$ cat src/rtl/i2c_pkg.sv
// Shared definitions for the write-only I2C master: FSM states, quarter phases,
// protocol constants and the per-quarter bus level table.
package i2c_pkg;

  typedef enum logic [2:0] {
    IDLE,
    START,
    BYTE,
    ACK,
    STOP,
    DONE,
    BUS_FREE
  } state_t;

  localparam logic [1:0] Q0 = 2'd0;
  localparam logic [1:0] Q1 = 2'd1;
  localparam logic [1:0] Q2 = 2'd2;
  localparam logic [1:0] Q3 = 2'd3;

  localparam logic       I2C_WRITE_BIT    = 1'b0;
  localparam int         TX_DONE_CYCLES   = 2;
  localparam logic [6:0] DEFAULT_DEV_ADDR = 7'h3F;

  // Returns {scl, sda_oe} for a given state and quarter; data_bit only matters in BYTE.
  function automatic logic [1:0] bus_levels(input state_t st, input logic [1:0] ph,
                                            input logic data_bit);
    logic [1:0] lv;
    lv = 2'b10;
    case (st)
      START: begin
        case (ph)
          Q2:      lv = 2'b11;  // SDA falls while SCL high: START condition
          Q3:      lv = 2'b01;  // pull SCL low, keep SDA low
          default: lv = 2'b10;
        endcase
      end
      BYTE:    lv = {ph[1], ~data_bit};
      ACK:     lv = {ph[1], 1'b0};
      STOP:    lv = (ph == Q3) ? 2'b10 : {ph[1], 1'b1};  // SDA rises while SCL high at q3
      default: lv = 2'b10;
    endcase
    return lv;
  endfunction

endpackage

$ cat src/rtl/i2c_quarter_tick.sv
// Quarter-period tick generator: a qtick every CLK_DIV cycles while enabled,
// with a 2-bit quarter phase that advances on each qtick. Both held at 0 when disabled.
module i2c_quarter_tick
  import i2c_pkg::*;
#(
  parameter int CLK_DIV = 4
) (
  input  logic       clk,
  input  logic       rst,
  input  logic       enable,
  output logic       qtick,
  output logic [1:0] qphase
);

  localparam int            CW   = $clog2(CLK_DIV);
  localparam logic [CW-1:0] LAST = CW'(CLK_DIV - 1);

  logic [CW-1:0] cnt_reg;
  logic [1:0]    phase_reg;

  assign qtick  = enable && (cnt_reg == LAST);
  assign qphase = phase_reg;

  // Divider counter and quarter phase; cleared whenever the master is not using the bus clock.
  always_ff @(posedge clk or posedge rst) begin
    if (rst) begin
      cnt_reg   <= '0;
      phase_reg <= Q0;
    end else if (!enable) begin
      cnt_reg   <= '0;
      phase_reg <= Q0;
    end else if (cnt_reg == LAST) begin
      cnt_reg   <= '0;
      phase_reg <= phase_reg + 2'd1;
    end else begin
      cnt_reg <= cnt_reg + CW'(1);
    end
  end

endmodule

$ cat src/rtl/i2c_master_tx.sv
// Write-only I2C master: START, address+W, control byte, data byte, STOP.
// SCL push-pull, SDA open-drain via sda_oe, slave ACK checked after every byte.
module i2c_master_tx
  import i2c_pkg::*;
#(
  parameter int         CLK_DIV  = 4,
  parameter logic [6:0] DEV_ADDR = DEFAULT_DEV_ADDR
) (
  input  logic       clk,
  input  logic       rst,
  input  logic [7:0] reg_addr,
  input  logic [7:0] tx_data,
  input  logic       tx_en,
  output logic       tx_done,
  output logic       ack_err,
  output logic       busy,
  output logic       scl,
  output logic       sda_oe,
  input  logic       sda_in
);

  state_t     state_reg;
  logic [7:0] bytes_reg [3];
  logic [1:0] idx_reg;
  logic [2:0] bit_reg;
  logic [1:0] done_cnt_reg;
  logic       scl_reg;
  logic       sda_oe_reg;
  logic       tx_done_reg;
  logic       ack_err_reg;
  logic       busy_reg;

  logic       tick_en;
  logic       qtick;
  logic [1:0] qphase;
  logic [1:0] next_phase;
  logic [1:0] idx_inc;
  logic       cur_bit;
  logic       next_bit_in_byte;
  logic       first_bit_next_byte;

  assign tick_en = (state_reg == START) || (state_reg == BYTE) || (state_reg == ACK) ||
                   (state_reg == STOP)  || (state_reg == BUS_FREE);

  i2c_quarter_tick #(.CLK_DIV(CLK_DIV)) u_tick (
    .clk    (clk),
    .rst    (rst),
    .enable (tick_en),
    .qtick  (qtick),
    .qphase (qphase)
  );

  assign next_phase          = qphase + 2'd1;
  assign idx_inc             = idx_reg + 2'd1;
  assign cur_bit             = bytes_reg[idx_reg][bit_reg];
  assign next_bit_in_byte    = bytes_reg[idx_reg][bit_reg - 3'd1];
  assign first_bit_next_byte = bytes_reg[idx_inc][7];

  assign scl     = scl_reg;
  assign sda_oe  = sda_oe_reg;
  assign tx_done = tx_done_reg;
  assign ack_err = ack_err_reg;
  assign busy    = busy_reg;

  // Transaction FSM; bus levels are registered for the quarter being entered on each qtick.
  always_ff @(posedge clk or posedge rst) begin
    if (rst) begin
      state_reg    <= IDLE;
      scl_reg      <= 1'b1;
      sda_oe_reg   <= 1'b0;
      tx_done_reg  <= 1'b0;
      ack_err_reg  <= 1'b0;
      busy_reg     <= 1'b0;
      idx_reg      <= 2'd0;
      bit_reg      <= 3'd7;
      done_cnt_reg <= 2'd0;
      for (int i = 0; i < 3; i++) bytes_reg[i] <= 8'h00;
    end else begin
      case (state_reg)
        IDLE: begin
          if (tx_en) begin
            bytes_reg[0] <= {DEV_ADDR, I2C_WRITE_BIT};
            bytes_reg[1] <= reg_addr;
            bytes_reg[2] <= tx_data;
            idx_reg      <= 2'd0;
            bit_reg      <= 3'd7;
            ack_err_reg  <= 1'b0;
            busy_reg     <= 1'b1;
            state_reg    <= START;
            {scl_reg, sda_oe_reg} <= bus_levels(START, Q0, 1'b0);
          end
        end
        START: begin
          if (qtick) begin
            if (qphase == Q3) begin
              state_reg <= BYTE;
              {scl_reg, sda_oe_reg} <= bus_levels(BYTE, Q0, cur_bit);
            end else begin
              {scl_reg, sda_oe_reg} <= bus_levels(START, next_phase, 1'b0);
            end
          end
        end
        BYTE: begin
          if (qtick) begin
            if (qphase != Q3) begin
              {scl_reg, sda_oe_reg} <= bus_levels(BYTE, next_phase, cur_bit);
            end else if (bit_reg == 3'd0) begin
              state_reg <= ACK;
              {scl_reg, sda_oe_reg} <= bus_levels(ACK, Q0, 1'b0);
            end else begin
              bit_reg <= bit_reg - 3'd1;
              {scl_reg, sda_oe_reg} <= bus_levels(BYTE, Q0, next_bit_in_byte);
            end
          end
        end
        ACK: begin
          if (qtick) begin
            if (qphase != Q3) begin
              {scl_reg, sda_oe_reg} <= bus_levels(ACK, next_phase, 1'b0);
            end else if (sda_in || (idx_reg == 2'd2)) begin
              // NACK aborts the remaining bytes; a clean ACK on the last byte also ends here
              if (sda_in) ack_err_reg <= 1'b1;
              state_reg <= STOP;
              {scl_reg, sda_oe_reg} <= bus_levels(STOP, Q0, 1'b0);
            end else begin
              idx_reg   <= idx_inc;
              bit_reg   <= 3'd7;
              state_reg <= BYTE;
              {scl_reg, sda_oe_reg} <= bus_levels(BYTE, Q0, first_bit_next_byte);
            end
          end
        end
        STOP: begin
          if (qtick) begin
            if (qphase == Q3) begin
              state_reg    <= DONE;
              tx_done_reg  <= 1'b1;
              done_cnt_reg <= 2'd0;
              {scl_reg, sda_oe_reg} <= bus_levels(DONE, Q0, 1'b0);
            end else begin
              {scl_reg, sda_oe_reg} <= bus_levels(STOP, next_phase, 1'b0);
            end
          end
        end
        DONE: begin
          // tx_done is stretched so a consumer sampling every other cycle still sees it
          if (done_cnt_reg == 2'(TX_DONE_CYCLES - 1)) begin
            tx_done_reg <= 1'b0;
            state_reg   <= BUS_FREE;
          end else begin
            done_cnt_reg <= done_cnt_reg + 2'd1;
          end
        end
        BUS_FREE: begin
          if (qtick && (qphase == Q3)) begin
            busy_reg  <= 1'b0;
            state_reg <= IDLE;
          end
        end
        default: state_reg <= IDLE;
      endcase
    end
  end

endmodule

$ cat config.mk
export PLATFORM = asap7
export DESIGN_NAME = i2c_master_tx
export DESIGN_NICKNAME = d
export VERILOG_FILES = /design/src/rtl/i2c_pkg.sv /design/src/rtl/i2c_quarter_tick.sv /design/src/rtl/i2c_master_tx.sv
export SDC_FILE = /design/constraint.sdc
export NUM_CORES = 1
export LEC_CHECK = 0
export BUFFER_PORTS_ARGS = -buffer_cell BUFx2_ASAP7_75t_R
export CAP_MARGIN = 25
export CORE_MARGIN = 1
export CORE_UTILIZATION = 51
export CORNER = TC
export CTS_BUF_LIST = BUFx4_ASAP7_75t_R BUFx8_ASAP7_75t_R
export DETAILED_ROUTE_END_ITERATION = 16
export PLACE_DENSITY = 0.72
export SLEW_MARGIN = 5
export SYNTH_ARGS = -nofsm -noshare
export SYNTH_HDL_FRONTEND = slang
export SYNTH_SLANG_ARGS = --single-unit
$ cat constraint.sdc
# times in ps, capacitances in fF
create_clock -name clk -period 790 [get_ports clk]
set_input_delay 197.5 -clock clk [delete_from_list [all_inputs] [get_ports clk]]
set_output_delay 197.5 -clock clk [all_outputs]
set_load 1 [all_outputs]
; After elaboration in Yosys (flattened, before gate mapping)
; Cells that the tools add are included.
; W data, S select, Z words.
[classes]
n_addsub = 5
magnitude_cmp = 4
eq_ne = 32
n_mux = 78
bitwise_logic = 5
reduce_logical = 26
[op_table]
columns = operator, count
row1 = $mux W3, 20
row2 = $bmux W8 S2, 2
row3 = $mux W8, 4
row4 = $mux W1, 28
row5 = $ne A2 B2 Y1 const B, 14
row6 = $mux W2, 12
row7 = $pmux W3 S7, 1
row8 = $ne A2 B1 Y1 const B, 6
row9 = $pmux W2 S2, 3
row10 = $reduce_and A12 Y1, 1
row11 = $reduce_and A6 Y1, 2
row12 = $eq A2 B2 Y1 const B, 5
row13 = $reduce_and A5 Y1, 2
row14 = $eq A3 B3 Y1 const B, 3
row15 = $pmux W3 S3, 1
row16 = $add A2 B1 Y2 const B, 4
row17 = $lt A3 B4 Y1 const B, 2
row18 = $reduce_and A4 Y1, 2
row19 = $reduce_and A8 Y1, 1
row20 = $bmux W1 S3, 2
row21 = $eq A3 B2 Y1 const B, 2
row22 = $ge A3 B3 Y1 const B, 2
row23 = $logic_not A3 Y1, 2
row24 = $not A2 Y3, 2
row25 = other kinds (16), 27
[word_totals]
ff_bits = 36
input_bits = 20
word_cells = 164

; Logic depth before layout (Yosys ltp)
; Gate-level depths: netlist of run 1.
[logic_depth]
depth_word = 11
depth_mapped = 9
depth_no_buf = 7

; Modules after synthesis
; From an unflattened synthesis of run 1, not the netlist that was laid out.
[hier_totals]
hier_cells = 257
hier_area_um2 = 34.001
[modules_own_cells]
columns = mod, instances, cells_per_inst, area_per_inst_um2, seq_area_each_um2
row1 = i2c_master_tx, 1, 238, 31.187, 12.131
row2 = i2c_quarter_tick, 1, 19, 2.814, 1.516

; Worst setup path after synthesis of run 1
; Ideal clock, no wire load.
[synth_timing]
kind = input to register
startpoint = input port tx_en
endpoint = register sda_oe_reg (netlist: sda_oe)
arrival_time_ps = 380.1
setup_slack_ps = 389.5
path_stages = 8
n_path_buf = 1
cell_sequence = INVx1 > OR3x1 > BUFx2 > OA21x2 > AND2x2 > OR4x1 > INVx1 > AO221x2
[synth_between]
elab_chain_cells = 2
[synth_lines]
columns = item, line_no
row1 = start: declaration, i2c_master_tx.sv:13  ; input logic tx_en,
row2 = $ne A2 B2 Y1 (no source line), n/a
row3 = $reduce_and A6 Y1 (no source line), n/a
row4 = end signal: assignment, i2c_master_tx.sv:90  ; {scl_reg, sda_oe_reg} <= bus_levels(START, Q0, 1'b0);
row5 = end signal: assignment, i2c_master_tx.sv:97  ; {scl_reg, sda_oe_reg} <= bus_levels(BYTE, Q0, cur_bit);
row6 = end signal: assignment, i2c_master_tx.sv:99  ; {scl_reg, sda_oe_reg} <= bus_levels(START, next_phase, 1'b0);
row7 = end: declaration, i2c_master_tx.sv:28  ; logic sda_oe_reg;
; No other way between the ends.
; A chain may end at the register's enable or synchronous reset.

; Final worst setup path of run 1
; Ends and elaborated chain as after synthesis.

==> results of run 1 <==
==> cell usage after synthesis, drive strengths merged <==
cell,number,area [um2]
OAI21,5,0.583
OR5,1,0.117
NOR2,9,0.787
AOI21,2,0.233
XNOR2,1,0.160
AOI221,1,0.204
AND3,8,0.700
XOR2,1,0.160
OR2,10,0.875
OA33,1,0.146
OA211,14,1.63
AOI22,1,0.146
AO221,3,0.452
AO32,4,0.467
AO21,14,1.22
NAND2,32,2.80
BUF,15,1.27
AND2,14,1.22
OA22,1,0.146
INV,21,1.01
OAI22,2,0.292
OR4,6,0.612
OA21,28,2.86
TIEHI,1,0.0437
OR3,17,1.49
AOI211,1,0.175
DFFASRHQN,36,13.6
==> path summary, 6_finish.rpt <==
path	endpoint	from	cells past startpoint	slack (ps)
max reg2reg	sda_oe	state_reg[0]	8	380
min	tx_done	tx_done	1	57
min reg2reg	tx_done	tx_done	1	57
min in group asynchronous	u_tick.cnt_reg[0]	rst	3	177
max in group asynchronous	bit_reg[1]	rst	3	549
max	sda_oe	tx_en	9	369
==> routing by layer <==
layer,GRT usage,vias up
M7,0,-
M6,0,0
M5,0.0186,0
M4,0.0280,14
M3,0.145,130
M2,0.166,1365
M1,-,934
==> layout make-up <==
class                           instances  area, um2
Fill cell                             381       24.8
Multi-Input combinational cell        176       17.5
Sequential cell                        36       13.6
Timing Repair Buffer                   26       1.92
Tap cell                               58       1.69
Tie cell                               36       1.57
Inverter                               21       1.01
Clock buffer                            8      0.889
==> per-stage QoR <==
step / std cells / setup WS [ps] / instance area [um2] / hold WS, ps / util
2_1_floorplan: 284 / 389 / 35.0 / 55.6 / -
3_3_place_gp: 353 / 326 / 37.3 / 57.6 / 0.592
3_5_place_dp: 353 / 323 / 37.3 / 57.7 / 0.592
4_1_cts: 361 / 380 / 38.2 / 57.7 / 0.607
5_1_grt: 361 / 373 / 38.2 / 59.7 / 0.607
6_report: 361 / 369 / 38.2 / 57.1 / 0.607
==> cells in the final DEF, fill, tap and decap left out, types with 2 or more instances in the layout <==
master,count
AND3x1,8
AO32x1,4
INVx2,2
NOR2x1,9
OA21x2,28
INVx1,18
BUFx2,24
NAND2x1,32
OA211x2,14
OR4x1,6
TIEHIx1,36
DFFASRHQNx1,36
AOI21x1,2
OAI21x1,5
AND2x2,14
BUFx4,7
BUFx3,2
OR2x2,10
OAI22x1,2
AO21x1,14
AO221x1,2
OR3x1,17
==> power groups by stage <==
stage	Clock [mW]	Sequential [mW]	Combinational, mW
3_5_place_dp	0	0.115	0.139
6_report	0.0372	0.113	0.140
5_1_grt	0.0393	0.116	0.147
3_3_place_gp	0	0.115	0.138
2_1_floorplan	0	0.0984	0.145
4_1_cts	0.0376	0.113	0.140
==> cell families after synthesis <==
logic type / Yosys count / share of synthesized area
and+or+nand+nor: 97 / 0.257
other: 1 / 0.00131
buffers and inverters: 36 / 0.0680
AOI/OAI and AO/OA: 77 / 0.256
DFF: 36 / 0.408
xor gates and xnor gates: 2 / 0.00959
==> metrics.md, run 1 <==
| Metric | Value |
|---|---|
| Status | finished, final reports clean |
| Total number of vias | 2443 |
| Sw frac | 0.375 |
| CP max stage cell | BUFx3 |
| # diodes | 0 |
| Unique masters post-synth | 32 |
| WL M3 | 272 um |
| M4 wire len | 58 um |
| Power density over the cells | 7590 nW/um2 |
| Die X-Extent | 10.1 um |
| RePlAce Congestion | 0.534 |
| Tot Pwr | 0.290 mW |
| Worst-path fanout max | 36 |
| WL final | 565 um |
| Hold Violations, Final | 0 |
| Total GRT Usage | 0.0732 |
| Avg WL per Cell | 1.57 um |
| Clock sinks | 36 |
| Core area | 63.0 um2 |
| Clk pwr share | 0.128 |
| Initial Utilization | 0.531 |
| Final Max Tran Viols | 0 |
| F_max | 2.38 GHz |
| Final global-route overflow total | 0 |
| Top delay family on crit path | simple AND/OR/NAND/NOR gates |
| Worst Path Buf+Inv | 4 |
| Initial DRC Count | 58 |
| Largest net degree at the start of global routing | 37 |
| Final worst-path cycle share | 0.533 |
| CP Capture Type | flop |
| Critical Path RT | 827 ps |
| Post-CTS setup repair buffer count | 0 |
| Clock transition at path regs | 22 ps |
| I/O Buffers | 24 |
| Later-pin clock latency in the skew report | 55 ps |
| Cts-stage hold buffer count | 0 |
| Vias in the first global route | 2279 |
| Hold Crit Class | reg -> reg |
| Final TNS setup | 0 ps |
| Rows | 29 |
| Worst slew pin tran | 126 ps |
| CP max stage delay | 47 ps |
| Synth warnings | 1 |
| Max FFs per register | 17 |
| Rel. slew slack | 0.605 |
| Switching pwr | 0.109 mW |
| Syn_area_per_cell | 0.134 um2 |
| Final nets | 322 |
| Cell breakdown of the critical path | BUFx2, INVx1, OR3x1, BUFx3, OA21x2, AND2x2, OR4x1, INVx1, AO221x2 |
| Post-route ant nets | 0 |
| Share of cells above drive strength 1 | 0.356 |
| Post-synthesis sequential area ratio | 0.408 |
| Crit path launch type | input port |
| CTS tree | built |
| Max rail drop VDD | 1380 uV |
| Post-Syn Instances | 249 |
| Worst EP arrival | 458 ps |
| Post-CTS sizing | 0 |
| DP HPWL | 408 um |
| Sequential Power Share | 0.391 |
| Maxcap violations | 0 |
| Highest layer used for signal routing | M5 |
| First-pass GRT wire length | 981 um |
| Final setup fails | 0 |
| Area delta synth->final | 14.3% |
| Worst path most repeated cell | INVx1 |
| Comb power frac | 0.481 |
| Die Y | 10.1 um |
| Static leakage | 27.4 nW |
| Post-route DRC | 0 |
| DIE AREA | 102 um2 |
| M2 wire length | 221 um |
| Setup CP Type | in -> reg |
| Via density | 6.77 |
| CTS Buf Count | 5 |
| H-tree depth | 2 |
| Period minus WS final | 421 ps |
| Top Ports | 25 |
| Yosys reg bits | 36 |
| Int Power | 0.181 mW |
| RSZ-0062 raised after global routing | no |
| Clk_skew | 3.10 ps |
| CTS root buf | BUFx4 |
| Max clock buf depth | 2 |
| Synthesized area | 33.4 um2 |
| DR pass1 iterations | 4 |
(Power assumes the default switching activity.)
==> inputs of run 2 (changes only) <==
--- a/config.mk
+++ b/config.mk
@@ -12,7 +12,7 @@
 export CORNER = TC
 export CTS_BUF_LIST = BUFx4_ASAP7_75t_R BUFx8_ASAP7_75t_R
 export DETAILED_ROUTE_END_ITERATION = 16
-export PLACE_DENSITY = 0.72
+export PLACE_DENSITY = 0.75
 export SLEW_MARGIN = 5
 export SYNTH_ARGS = -nofsm -noshare
 export SYNTH_HDL_FRONTEND = slang
==> constraint.sdc (replaced) <==
# times in ps, capacitances in fF
create_clock -name clk -period 340 [get_ports clk]
set_input_delay 85 -clock clk [delete_from_list [all_inputs] [get_ports clk]]
set_output_delay 85 -clock clk [all_outputs]
set_load 1 [all_outputs]
==> metrics.md, run 2 (same netlist as run 1, synthesis figures left out) <==
| Metric | Value |
|---|---|
| Top Ports | 25 (unchanged) |
| DIE AREA | 102 um2 (unchanged) |
| Final Max Tran Viols | 0 (unchanged) |
| Worst path most repeated cell | OA211x2 |
| CTS tree | built |
| Cell breakdown of the critical path | BUFx3, OR2x2, OA21x2, OA211x2, OA33x2, OA211x2, OA211x2, AO221x2 |
| Crit Reg-Reg Startpoint | idx_reg[1] |
| H-tree depth | 2 (unchanged) |
| Worst EP arrival | 380 ps (-78 ps) |
| Crit path launch type | flop |
| Period minus WS final | 329 ps |
| Final worst-path cycle share | 0.968 |
| First-pass GRT wire length | 1.04 mm (+5.9%) |
| Die X-Extent | 10.1 um (unchanged) |
| Area delta synth->final | 18.4% |
| CTS root buf | BUFx4 |
| Total GRT Usage | 0.0791 (+0.00592) |
| Initial DRC Count | 86 (+48%) |
| Sw frac | 0.383 (+0.00763) |
| # diodes | 0 (unchanged) |
| Maxcap violations | 0 (unchanged) |
| Top delay family on crit path | compound AO/OA/AOI/OAI gates |
| Worst-path fanout max | 10 (-72%) |
| Post-route DRC | 0 (unchanged) |
| Die Y | 10.1 um (unchanged) |
| CP Capture Type | flop |
| Status | finished, final reports clean |
| Setup CP Type | reg -> reg |
| Max clock buf depth | 2 (unchanged) |
| DR pass1 iterations | 3 (-1) |
| Post-CTS sizing | 0 (unchanged) |
| Vias in the first global route | 2349 (+3.1%) |
| Critical Path Start | idx_reg[1] |
| Comb power frac | 0.544 (+0.063) |
| Hold Crit Class | in -> async |
| Clk pwr share | 0.107 (-0.021) |
| DP HPWL | 459 um (+13%) |
| Clk_skew | 4.17 ps (+1.07 ps) |
| Later-pin clock latency in the skew report | 57 ps (+2 ps) |
| Flop2flop setup slack | 11 ps (-369 ps) |
| Clock transition at path regs | 24 ps (+3 ps) |
| RSZ-0062 raised after global routing | no |
| Most frequent cells in the layout | DFFASRHQNx1 (36), TIEHIx1 (36), NAND2x1 (32) |
| Sequential Power Share | 0.349 (-0.042) |
| F_max | 3.04 GHz |
| Hold Violations, Final | 0 (unchanged) |
| Power density over the cells | 17500 nW/um2 (+130%) |
| Worst Path Buf+Inv | 1 (-3) |
| Static leakage | 29.8 nW (+8.9%) |
| Avg WL per Cell | 1.57 um (+0.40%) |
| Total number of vias | 2454 (+0.45%) |
| Final setup fails | 0 (unchanged) |
| RePlAce Congestion | 0.557 (+4.3%) |
| Initial Utilization | 0.531 (unchanged) |
| Placed Area | 38.8 um2 (+3.9%) |
| CTS Buf Count | 5 (unchanged) |
| Final global-route overflow total | 0 (unchanged) |
| CP max stage delay | 67 ps (+21 ps) |
| Via density | 6.49 (-4.1%) |
| Final TNS setup | 0 ps (unchanged) |
| Final nets | 339 (+5.3%) |
| Int Power | 0.428 mW (+140%) |
| Worst slew pin tran | 108 ps (-18.1 ps) |
| Rel. slew slack | 0.662 (+0.0565) |
| I/O Buffers | 24 (unchanged) |
| Post-route ant nets | 0 (unchanged) |
| Max rail drop VDD | 3380 uV (+150%) |
| Final Cell Area | 39.6 um2 (+3.6%) |
| Max FFs per register | 17 (unchanged) |
| WL final | 594 um (+5.1%) |
| Core area | 63.0 um2 (unchanged) |
| Switching pwr | 0.265 mW (+140%) |
| Hold_ws | 47.4 ps (-9.72 ps) |
| Critical Path RT | 391 ps (-436 ps) |
| Share of cells above drive strength 1 | 0.391 (+0.0342) |
| CP max stage cell | DFFASRHQNx1 |
| Largest net degree at the start of global routing | 36 (-2.7%) |
| Rows | 29 (unchanged) |
| Clock sinks | 36 (unchanged) |
==> run 2: cell types whose count changed in the layout (fill, tap and decap cells not counted) <==
cell | before | now
BUFx8 | 1 | 0
BUFx3 | 2 | 18
BUFx6f | 0 | 1
BUFx4 | 7 | 5
INVx2 | 2 | 3
INVx4 | 0 | 1
INVx3 | 0 | 1
==> run 2: worst paths after layout <==
| kind | cells past startpoint | end |
|---|---|---|
| setup / recovery | 8 | sda_oe |
| hold / removal | 2 | idx_reg[0] |
| setup reg to reg | 8 | sda_oe |
| hold reg to reg | 1 | tx_done |
| max in group asynchronous | 3 | bytes_reg[3] |
| min in group clk | 2 | bytes_reg[8] |
==> run 2: layer usage <==
layer	wire length, um	GRT usage	share of wire	vias up
M7	0	0	0	-
M6	0	0	0	0
M2	220	0.180	0.37	1339
M1	-	-	-	968
M3	298	0.157	0.50	132
M5	16	0.0228	0.027	0
M4	58	0.0268	0.098	15
==> run 2: what timing repair did <==
action | in CTS | in global routing
setup buffers | 1 | 0
hold buffers | 0 | 0
endpoints found under the setup margin | 1 | 0
==> run 2: final cells by class <==
| cell class | count | area, um2 |
|---|---|---|
| Timing Repair Buffer | 43 | 3.47 |
| Clock buffer | 5 | 0.510 |
| Inverter | 21 | 1.01 |
| Sequential cell | 36 | 13.6 |
| Fill cell | 376 | 23.4 |
| Clock inverter | 3 | 0.219 |
| Multi-Input combinational cell | 176 | 17.5 |
| Tie cell | 36 | 1.57 |
| Tap cell | 58 | 1.69 |
==> run 2: stage by stage <==
step / util / worst slack [ps] / cells / power [mW]
after global placement: 0.616 / 6.12 / 369 / 0.618
after global routing: 0.629 / 4.23 / 378 / 0.721
after CTS: 0.629 / 12.1 / 378 / 0.694
after detailed placement: 0.616 / 1.94 / 369 / 0.621
final: 0.629 / 11.0 / 378 / 0.693
after floorplan: - / 25.5 / 284 / 0.565
==> run 2: power groups by stage <==
stage	Clock [mW]	Sequential (mW)	Combinational, mW
final	0.0740	0.242	0.377
after global routing	0.0795	0.247	0.395
after CTS	0.0753	0.242	0.377
after detailed placement	0	0.246	0.375
after global placement	0	0.247	0.371
after floorplan	0	0.229	0.337
==> inputs of run 3 (changes only) <==
--- a/config.mk
+++ b/config.mk
@@ -5,8 +5,8 @@
 export SDC_FILE = /design/constraint.sdc
 export NUM_CORES = 1
 export LEC_CHECK = 0
+export ABC_AREA = 1
 export BUFFER_PORTS_ARGS = -buffer_cell BUFx2_ASAP7_75t_R
-export CAP_MARGIN = 25
 export CORE_MARGIN = 1
 export CORE_UTILIZATION = 51
 export CORNER = TC
==> metrics.md, run 3 <==
| Metric | Value |
|---|---|
| Status | finished, final reports clean |
| Maxcap violations | 0 (unchanged) |
| Share of cells above drive strength 1 | 0.230 (-0.161) |
| Total number of vias | 2467 (+0.53%) |
| Asr flop ratio synth | 1.00 (unchanged) |
| H-tree depth | 2 (unchanged) |
| Initial Utilization | 0.531 (about the same) |
| Clock sinks | 36 (unchanged) |
| Post-route ant nets | 0 (unchanged) |
| Worst-path fanout max | 12 (+2) |
| Critical Path Start | state_reg[0] |
| Max rail drop VDD | 4690 uV (+39%) |
| Largest net degree at the start of global routing | 25 (-31%) |
| Vias in the first global route | 2334 (-0.64%) |
| CTS root buf | BUFx4 |
| Via density | 6.25 (-3.8%) |
| CP max stage delay | 104 ps (+37 ps) |
| Worst slew pin tran | 125 ps (+16.7 ps) |
| Later-pin clock latency in the skew report | 57 ps (about the same) |
| Final setup fails | 0 (unchanged) |
| DR pass1 iterations | 2 (-1) |
| Rel. slew slack | 0.610 (-0.0521) |
| Total GRT Usage | 0.0729 (-0.00627) |
| Synth warnings | 1 (unchanged) |
| Most frequent cells in the layout | DFFASRHQNx1 (36), TIEHIx1 (36), INVx1 (32) |
| Post-route DRC | 0 (unchanged) |
| Hold Crit Class | in -> reg |
| Synthesized area | 35.8 um2 (+7.0%) |
| Synth area leaders | DFFASRHQNx1 (38%), OAI21x1 (7.5%), AOI21x1 (7.2%) |
| Final global-route overflow total | 0 (unchanged) |
| CP max stage cell | DFFASRHQNx1 |
| Hold path start | reg_addr[5] |
| Hold Violations, Final | 0 (unchanged) |
| Cell breakdown of the critical path | NOR2x2, NAND2x1, AO21x2, AND2x2, AND4x1, NAND2x1, OAI21x1 |
| Cts-stage hold buffer count | 0 (unchanged) |
| Syn_area_per_cell | 0.131 um2 (-2.4%) |
| RePlAce Congestion | 0.563 (+1.0%) |
| Worst Path Buf+Inv | 0 (-1) |
| Critical Path RT | 378 ps (-12 ps) |
| Max clock buf depth | 2 (unchanged) |
| CTS Buf Count | 5 (unchanged) |
| Final nets | 354 (+4.4%) |
| Area leader, netlist | DFFASRHQNx1 |
| Post-Syn Instances | 273 (+9.6%) |
| Core area | 67.4 um2 (+6.9%) |
| Worst setup margin | 28.7 ps (+17.8 ps) |
| CTS tree | built |
| Yosys reg bits | 36 (unchanged) |
| I/O Buffers | 24 (unchanged) |
| Post-CTS sizing | 0 (unchanged) |
| Initial DRC Count | 37 (-57%) |
| Unique masters post-synth | 31 (-3.1%) |
| Crit Reg-Reg Startpoint | state_reg[0] |
| Flop2flop setup slack | 29 ps (+18 ps) |
| Final Cell Area | 40.8 um2 (+3.1%) |
| DIE AREA | 108 um2 (+5.6%) |
| Synth Flop Type | DFFASRHQNx1 |
| Area delta synth->final | 14.1% |
| First-pass GRT wire length | 1.05 mm (+0.67%) |
| Top Ports | 25 (unchanged) |
| Post-synthesis sequential area ratio | 0.381 (-0.0268) |
| Final worst-path cycle share | 0.916 (-0.0522) |
| Avg WL per Cell | 1.53 um (-2.7%) |
| Setup CP Type | reg -> reg |
| Final TNS setup | 0 ps (unchanged) |
| F_max | 3.21 GHz (+5.7%) |
| Max FFs per register | 17 (unchanged) |
| CP Capture Type | flop |
| Post-synth top cells | DFFASRHQNx1 (36), INVx1 (32), NOR2x1 (27) |
| Clk_skew | 3.71 ps (-0.454 ps) |
| RSZ-0062 raised after global routing | no |
| Post-CTS setup repair buffer count | 0 (-1) |
| Period minus WS final | 311 ps (-17.8 ps) |
| # diodes | 0 (unchanged) |
| Tot Pwr | 0.809 mW (+17%) |
| Power density over the cells | 19800 nW/um2 (+13%) |
| Die X-Extent | 10.4 um (+2.8%) |
| Die Y | 10.4 um (+2.8%) |
| Yosys top cell area share | 0.381 (-0.0268) |
| Place WS | 26.1 ps (+24.1 ps) |
| Hold_ws | 45.1 ps (-2.26 ps) |
| Crit path launch type | flop |
| Rows | 30 (+3.4%) |
| Final Max Tran Viols | 0 (unchanged) |
| WL final | 604 um (+1.7%) |
| Worst path most repeated cell | NAND2x1 |
| Top delay family on crit path | simple AND/OR/NAND/NOR gates |
| Count leader, synth | DFFASRHQNx1 |
| Clock transition at path regs | 25 ps (about the same) |
| Static leakage | 26.9 nW (-9.9%) |
| Placed Area | 40.1 um2 (+3.4%) |
| Worst EP arrival | 349 ps (-30 ps) |
| Fillers | 393 (+4.5%) |
| DP HPWL | 477 um (+4.0%) |
==> run 3: layer usage <==
layer  vias up  GRT usage  routed length [um]
M1         975          -                   -
M2        1356      0.178                 247
M3         119      0.137                 292
M4          17     0.0227                  47
M5           0     0.0193                  17
M6           0          0                   0
M7           -          0                   0
==> run 3: final cells by class <==
type | count | area [um2] | share of cell area
Clock buffer | 5 | 0.510 | 0.0125
Multi-Input combinational cell | 186 | 19.0 | 0.464
Inverter | 38 | 1.82 | 0.0446
Tap cell | 60 | 1.75 | 0.0428
Timing Repair Buffer | 31 | 2.36 | 0.0578
Clock inverter | 3 | 0.219 | 0.00536
Tie cell | 36 | 1.57 | 0.0386
Sequential cell | 36 | 13.6 | 0.334
==> run 3: power breakdown <==
| part | switching (mW) | internal (mW) | total, mW | leakage (nW) |
|---|---|---|---|---|
| combinational | 0.286 | 0.200 | 0.486 | 19.9 |
| sequential | 0.0523 | 0.195 | 0.247 | 6.16 |
| clock | 0.0458 | 0.0300 | 0.0758 | 0.827 |
==> run 3: worst paths after layout <==
kind / cells past startpoint / endpoint
hold / removal: 2 / bytes_reg[13]
hold reg to reg: 1 / tx_done
max in group asynchronous: 3 / idx_reg[1]
setup reg to reg: 7 / state_reg[0]
min in group asynchronous: 2 / tx_done
setup / recovery: 7 / state_reg[0]
==> run 3: worst reg2reg max path: cells and delay by family (launching register included) <==
kind	cells	stage delay [ps]
flip-flops	1	104
AND/OR/NAND/NOR	5	159
AO/OA/AOI/OAI	2	32
==> run 3: cells by family (layout without fill, tap and decap cells) <==
family          Yosys count  in the layout  share of synthesized area
simple gates            103            103                      0.279
other cells               1             36                    0.00122
compound gates           82             82                      0.246
buf+inv                  50             77                     0.0880
xor+xnor                  1              1                    0.00448
flops                    36             36                      0.381
==> run 3: through the flow <==
step            util  instances
3_5_place_dp   0.595        387
5_1_grt        0.606        395
3_3_place_gp   0.595        387
4_1_cts        0.606        395
6_report       0.606        395
2_1_floorplan      -        308
